<file path="config.mk">
export PLATFORM = ihp-sg13g2
export DESIGN_NAME = data_mem_wait
export DESIGN_NICKNAME = d
export VERILOG_FILES = /design/src/rtl/data_mem_wait.sv
export SDC_FILE = /design/constraint.sdc
export NUM_CORES = 2
export LEC_CHECK = 0
export BUFFER_PORTS_ARGS = -buffer_cell sg13g2_buf_1
export CAP_MARGIN = 20
export CORE_MARGIN = 30
export CORE_UTILIZATION = 55
export CTS_BUF_LIST = sg13g2_buf_4 sg13g2_buf_8
export DETAILED_ROUTE_END_ITERATION = 7
export GPL_TIMING_DRIVEN = 1
export PLACE_DENSITY = 0.74
export SETUP_SLACK_MARGIN = 0.3
export SLEW_MARGIN = 20
export SYNTH_ARGS = -nofsm -noshare
export SYNTH_HDL_FRONTEND = slang
export SYNTH_SLANG_ARGS = --single-unit
</file>
<file path="constraint.sdc">
create_clock -name clk -period 3.06 [get_ports clk]
set_input_delay 0.612 -clock clk [delete_from_list [all_inputs] [get_ports clk]]
set_output_delay 0.612 -clock clk [all_outputs]
set_load 0.005 [all_outputs]
</file>
<file path="src/rtl/data_mem_wait.sv">
// Purpose: word/byte data memory for the MEM stage with configurable wait states and a fault flag.
// Latency: a request sampled in IDLE completes with a one-cycle ready pulse WAIT_CYCLES+1 cycles later.
// Backpressure: requester holds its request until ready; inputs are only sampled in IDLE.
`timescale 1ns/1ps

module data_mem_wait #(
  parameter int DATA_WIDTH  = 32,  // byte lanes assume 4 bytes per word
  parameter int DEPTH       = 64,  // words; power of two, >= 2
  parameter int WAIT_CYCLES = 2    // extra wait states, 0..15
) (
  input  logic                  clk,
  input  logic                  rst,
  input  logic                  mem_read,
  input  logic                  mem_write,
  input  logic                  byte_mode,
  input  logic [31:0]           address,
  input  logic [DATA_WIDTH-1:0] data,
  output logic [DATA_WIDTH-1:0] mem_result,
  output logic                  ready,
  output logic                  fault
);

  localparam int         AW      = $clog2(DEPTH);
  localparam logic [3:0] WAIT_LD = 4'(WAIT_CYCLES);
  localparam bit         NO_WAIT = (WAIT_CYCLES == 0);

  typedef enum logic [1:0] {
    S_IDLE,
    S_WAIT,
    S_DONE
  } state_t;

  state_t                state;
  logic [3:0]            count;

  // Request captured at the IDLE sampling edge
  logic                  lat_rd;
  logic                  lat_wr;
  logic                  lat_byte;
  logic [31:0]           lat_addr;
  logic [DATA_WIDTH-1:0] lat_data;

  // Storage: word addressed, deliberately not reset
  logic [DATA_WIDTH-1:0] mem [DEPTH];

  // Request fields as seen at the commit edge. With no wait states the
  // commit edge is the sampling edge itself, so the live inputs are used.
  logic                  src_rd;
  logic                  src_wr;
  logic                  src_byte;
  logic [31:0]           src_addr;
  logic [DATA_WIDTH-1:0] src_data;

  logic                  req;
  logic                  commit;
  logic                  src_conflict;
  logic                  src_misalign;
  logic                  src_range;
  logic                  src_fault;
  logic [AW-1:0]         src_idx;
  logic [1:0]            src_lane;
  logic [DATA_WIDTH-1:0] rd_word;
  logic [7:0]            rd_byte;
  logic [DATA_WIDTH-1:0] next_result;
  logic                  mem_we;

  assign req = mem_read | mem_write;

  // Select the request source: live inputs in IDLE, latched copy otherwise
  always_comb begin
    src_rd   = lat_rd;
    src_wr   = lat_wr;
    src_byte = lat_byte;
    src_addr = lat_addr;
    src_data = lat_data;
    if (state == S_IDLE) begin
      src_rd   = mem_read;
      src_wr   = mem_write;
      src_byte = byte_mode;
      src_addr = address;
      src_data = data;
    end
  end

  // The edge entering DONE: from IDLE when there are no wait states, else the last WAIT cycle
  always_comb begin
    commit = 1'b0;
    if (rst) begin
      if (state == S_IDLE && req && NO_WAIT) begin
        commit = 1'b1;
      end else if (state == S_WAIT && count == 4'd1) begin
        commit = 1'b1;
      end
    end
  end

  // Decode address, classify faults and form the load result
  always_comb begin
    src_idx      = src_addr[AW+1:2];
    src_lane     = src_addr[1:0];
    src_conflict = src_rd & src_wr;
    src_misalign = ~src_byte & (src_lane != 2'b00);
    src_range    = |src_addr[31:AW+2];
    src_fault    = src_conflict | src_misalign | src_range;
    rd_word      = mem[src_idx];
    case (src_lane)
      2'd0:    rd_byte = rd_word[7:0];
      2'd1:    rd_byte = rd_word[15:8];
      2'd2:    rd_byte = rd_word[23:16];
      default: rd_byte = rd_word[31:24];
    endcase
    next_result = '0;
    if (!src_fault && !src_wr) begin
      next_result = src_byte ? {{(DATA_WIDTH-8){1'b0}}, rd_byte} : rd_word;
    end
    mem_we = commit & src_wr & ~src_fault;
  end

  // Array update at the commit edge; byte stores touch only their lane
  always_ff @(posedge clk) begin
    if (mem_we) begin
      if (src_byte) begin
        mem[src_idx][{src_lane, 3'b000} +: 8] <= src_data[7:0];
      end else begin
        mem[src_idx] <= src_data;
      end
    end
  end

  // Control FSM with registered ready/fault/result
  always_ff @(posedge clk or negedge rst) begin
    if (!rst) begin
      state      <= S_IDLE;
      count      <= 4'd0;
      ready      <= 1'b0;
      fault      <= 1'b0;
      mem_result <= '0;
      lat_rd     <= 1'b0;
      lat_wr     <= 1'b0;
      lat_byte   <= 1'b0;
      lat_addr   <= '0;
      lat_data   <= '0;
    end else begin
      ready <= 1'b0;
      if (commit) begin
        ready      <= 1'b1;
        fault      <= src_fault;
        mem_result <= next_result;
      end
      case (state)
        S_IDLE: begin
          if (req) begin
            lat_rd   <= mem_read;
            lat_wr   <= mem_write;
            lat_byte <= byte_mode;
            lat_addr <= address;
            lat_data <= data;
            count    <= WAIT_LD;
            state    <= NO_WAIT ? S_DONE : S_WAIT;
          end
        end
        S_WAIT: begin
          count <= count - 4'd1;
          if (count == 4'd1) begin
            state <= S_DONE;
          end
        end
        S_DONE: begin
          // Request is not re-sampled here; one idle cycle separates accesses
          state <= S_IDLE;
        end
        default: begin
          state <= S_IDLE;
        end
      endcase
    end
  end

endmodule
</file>
==> results by group <==
Finish
  – Layout cell share with drive strength beyond 1: 0.116
  – Synth-to-Final Area Change: 12.9%
  – Final instance area: 219000 µm²
  – Most frequent cells in the layout: 2152 x dfrbpq_1, 2048 x tiehi, 1659 x a21oi_1
  – Commonest non-fill, non-tap cell in the layout: dfrbpq_1
  – Post-layout nets: 13100

Status
  – Failing checks: max-fanout violations
  – Status: finished with violations

Power and ir drop
  – Total chip power: 77.1 mW
  – Leakage: 9570 nW
  – Maximum VDD drop: 0.00989 V
  – Pwr dens: 352 nW/µm²

Die
  – Die width: 654 µm
  – Core area: 350000 µm²
  – Die Y: 654 µm
  – Tap cells: 0
  – Boundary Pins: 103
  – Rows: 156
  – Die area: 427000 µm²
  – Effective utilization at floorplan: 0.554

Placed design
  – Final HPWL DP: 374000 µm
  – Gpl congestion: 0.573
  – Placed Area: 207000 µm²
  – IO buf count: 102
  – Place WS: -0.433 ns

Setup path
  – Crit-path most repeated cell: buf_8
  – Max stage delay on crit path: 0.41 ns
  – Critical Path, Cell by Cell: or2_2 > buf_8 > a22oi_1 > buf_8 > buf_8 > buf_16 > nor2_2 > buf_2 > buf_8 > buf_8 > nand2_1 > nand4_1 > a221oi_1 > a21oi_2 > buf_8 > o21ai_1 > a21oi_1 > a21o_1
  – Critical path required time: 3.48 ns
  – Startpoint Class: register
  – Arrival time at the worst endpoint: 3.24 ns
  – CP max stage cell: a221oi_1
  – Crit Path Category: reg -> reg
  – Crit. End Element: register
  – Flop-to-flop setup slack: 0.24 ns
  – Worst-path maximum fanout: 8

Clocking
  – CTS tree: done
  – Clock buffer depth: 4
  – Clk slew on worst S/H paths: 0.04 ns
  – TritonCTS buffer count: 352
  – Clock sinks: 2155
  – Root Buffer: buf_8
  – # H-tree levels: 6
  – Worst-Skew Late Latency: 0.54 ns

Run
  – MaxCap Viol Count: 0

Synth
  – Synthesized cell area: 194000 µm²
  – Syn_area_per_cell: 19.9 µm²
  – Top FF cell, synth: dfrbpq_1
  – Sequential share of the synthesized area: 0.545
  – Synth warn: 1
  – Yosys reg bits: 2155
  – Synth Instances: 9731
  – Distinct cells, synth: 38

STA
  – WHS: 0.292 ns
  – Final worst setup slack: 0.240 ns
  – Final period util: 0.922
  – RSZ-0062 raised after global routing: yes
  – Clk_skew: 0.0295 ns
  – Max-fanout violation count: 3
  – Pins over their slew limit: 0
  – Worst-Margin Slew: 0.570 ns
  – Minimum clock period: 2.82 ns
  – Hold Violations, Final: 0
  – Setup TNS: 0 ns
  – Fmax: 0.355 GHz
  – Slew HR: 0.773
  – Final setup vio count: 0

Drt
  – DRC: 0
  – Routed WL per cell: 36.9 µm
  – ANT nets after route: 0
  – Drt first pass iters: 5
  – DR vias: 85500
  – Initial drt markers: 6377
  – Vias per cell: 6.54
  – Final WL: 482000 µm

GRT
  – Antenna violations before repair: 7
  – Pin count of the biggest net entering global routing: 17
  – Vias in the first global route: 83800
  – Gr usage total: 0.140
  – Global-route wire length before repair: 688000 µm
  – Grt total ovfl: 0

Worst hold path
  – Min-Delay Path Class: in -> reg
-- flip-flops by register name, indices dropped and copies added, names as in the netlist --
register / flops
count: 4
fault: 1
lat_addr: 32
lat_byte: 1
lat_data: 32
lat_rd: 1
lat_wr: 1
mem: 2048
mem_result: 32
ready: 1
state: 2
-- critical path, delay by kind of cell (launching register included) --
family | cells | cell delay (ns)
simple gates | 4 | 0.63
buf+inv | 8 | 0.83
compound gates | 6 | 1.03
flops | 1 | 0.19
-- per-layer routing --
layer	GRT usage	vias to the layer above	wire length (µm)
Metal1	-	40500	-
Metal2	0.321	40900	224000
Metal3	0.231	3868	218000
Metal4	0.0157	143	38300
Metal5	0.00138	-	1900
-- what timing repair did --
action | in CTS | in global routing
pin swaps | 44 | 98
cloned | 0 | 0
setup buffers | 53 | 98
endpoints found under the setup margin | 2053 | 1911
gates resized for setup | 79 | 200
hold buffers | 0 | 0
-- kinds of logic (layout without fill, tap and decap cells) --
| kind of cell | Yosys count | in the layout | synth area share |
|---|---|---|---|
| AOI/OAI and AO/OA | 2691 | 2691 | 0.137 |
| and+or+nand+nor | 2596 | 2596 | 0.117 |
| DFF | 2155 | 2155 | 0.545 |
| buffers and inverters | 1245 | 2514 | 0.104 |
| muxes | 1043 | 1043 | 0.0977 |
| other | 1 | 2063 | 0.0000375 |
-- cell type report --
type	count	area [µm²]
Fill cell	16700	131000
Sequential cell	2155	106000
Multi-Input combinational cell	6330	68300
Timing Repair Buffer	2082	20500
Tie cell	2048	14900
Clock buffer	397	9360
Inverter	31	174
Antenna cell	15	81.6
Clock inverter	4	41.7
-- metrics by stage --
step / utilization / cells
after global placement: 0.591 / 12500
final: 0.626 / 13100
after detailed placement: 0.591 / 12500
after CTS: 0.620 / 12900
after floorplan: - / 11800
after global routing: 0.625 / 13000
-- path summary, 6_finish.rpt --
path	depth (start not counted)	startpoint	to
min in group asynchronous	2	rst	mem_result[0]
max reg2reg	18	state[1]	mem_result[2]
min	2	data[3]	lat_data[3]
max	18	state[1]	mem_result[2]
min reg2reg	2	mem[21][31]	mem[21][31]
max in group asynchronous	5	rst	mem_result[22]
-- cell usage after synthesis (21+ instances only) --
library cell	instances	area [µm²]
buf_4	367	5330
and4_1	40	581
nor3_2	225	3670
dfrbpq_1	2155	106000
nor2_1	1573	11400
nand2b_1	66	599
or2_1	46	417
and2_1	72	653
mux2_1	1043	18900
buf_16	23	1040
nor3_1	52	472
nor4_1	31	337
buf_2	277	2510
o21ai_1	132	1200
a22oi_1	701	7600
buf_8	432	10200
a221oi_1	123	1790
nand3_1	132	1200
nand2_1	189	1370
nand4_1	109	1190
a21o_1	55	699
a21oi_1	1672	15200
buf_1	115	835
nor2b_1	21	191
inv_1	29	158
-- power breakdown --
group,internal [mW],total (mW),switching [mW]
Sequential,38.7,38.9,0.211
Clock,9.57,17.1,7.48
Combinational,7.09,21.1,14.0
Note: power is estimated with default switching activity, not from simulation.
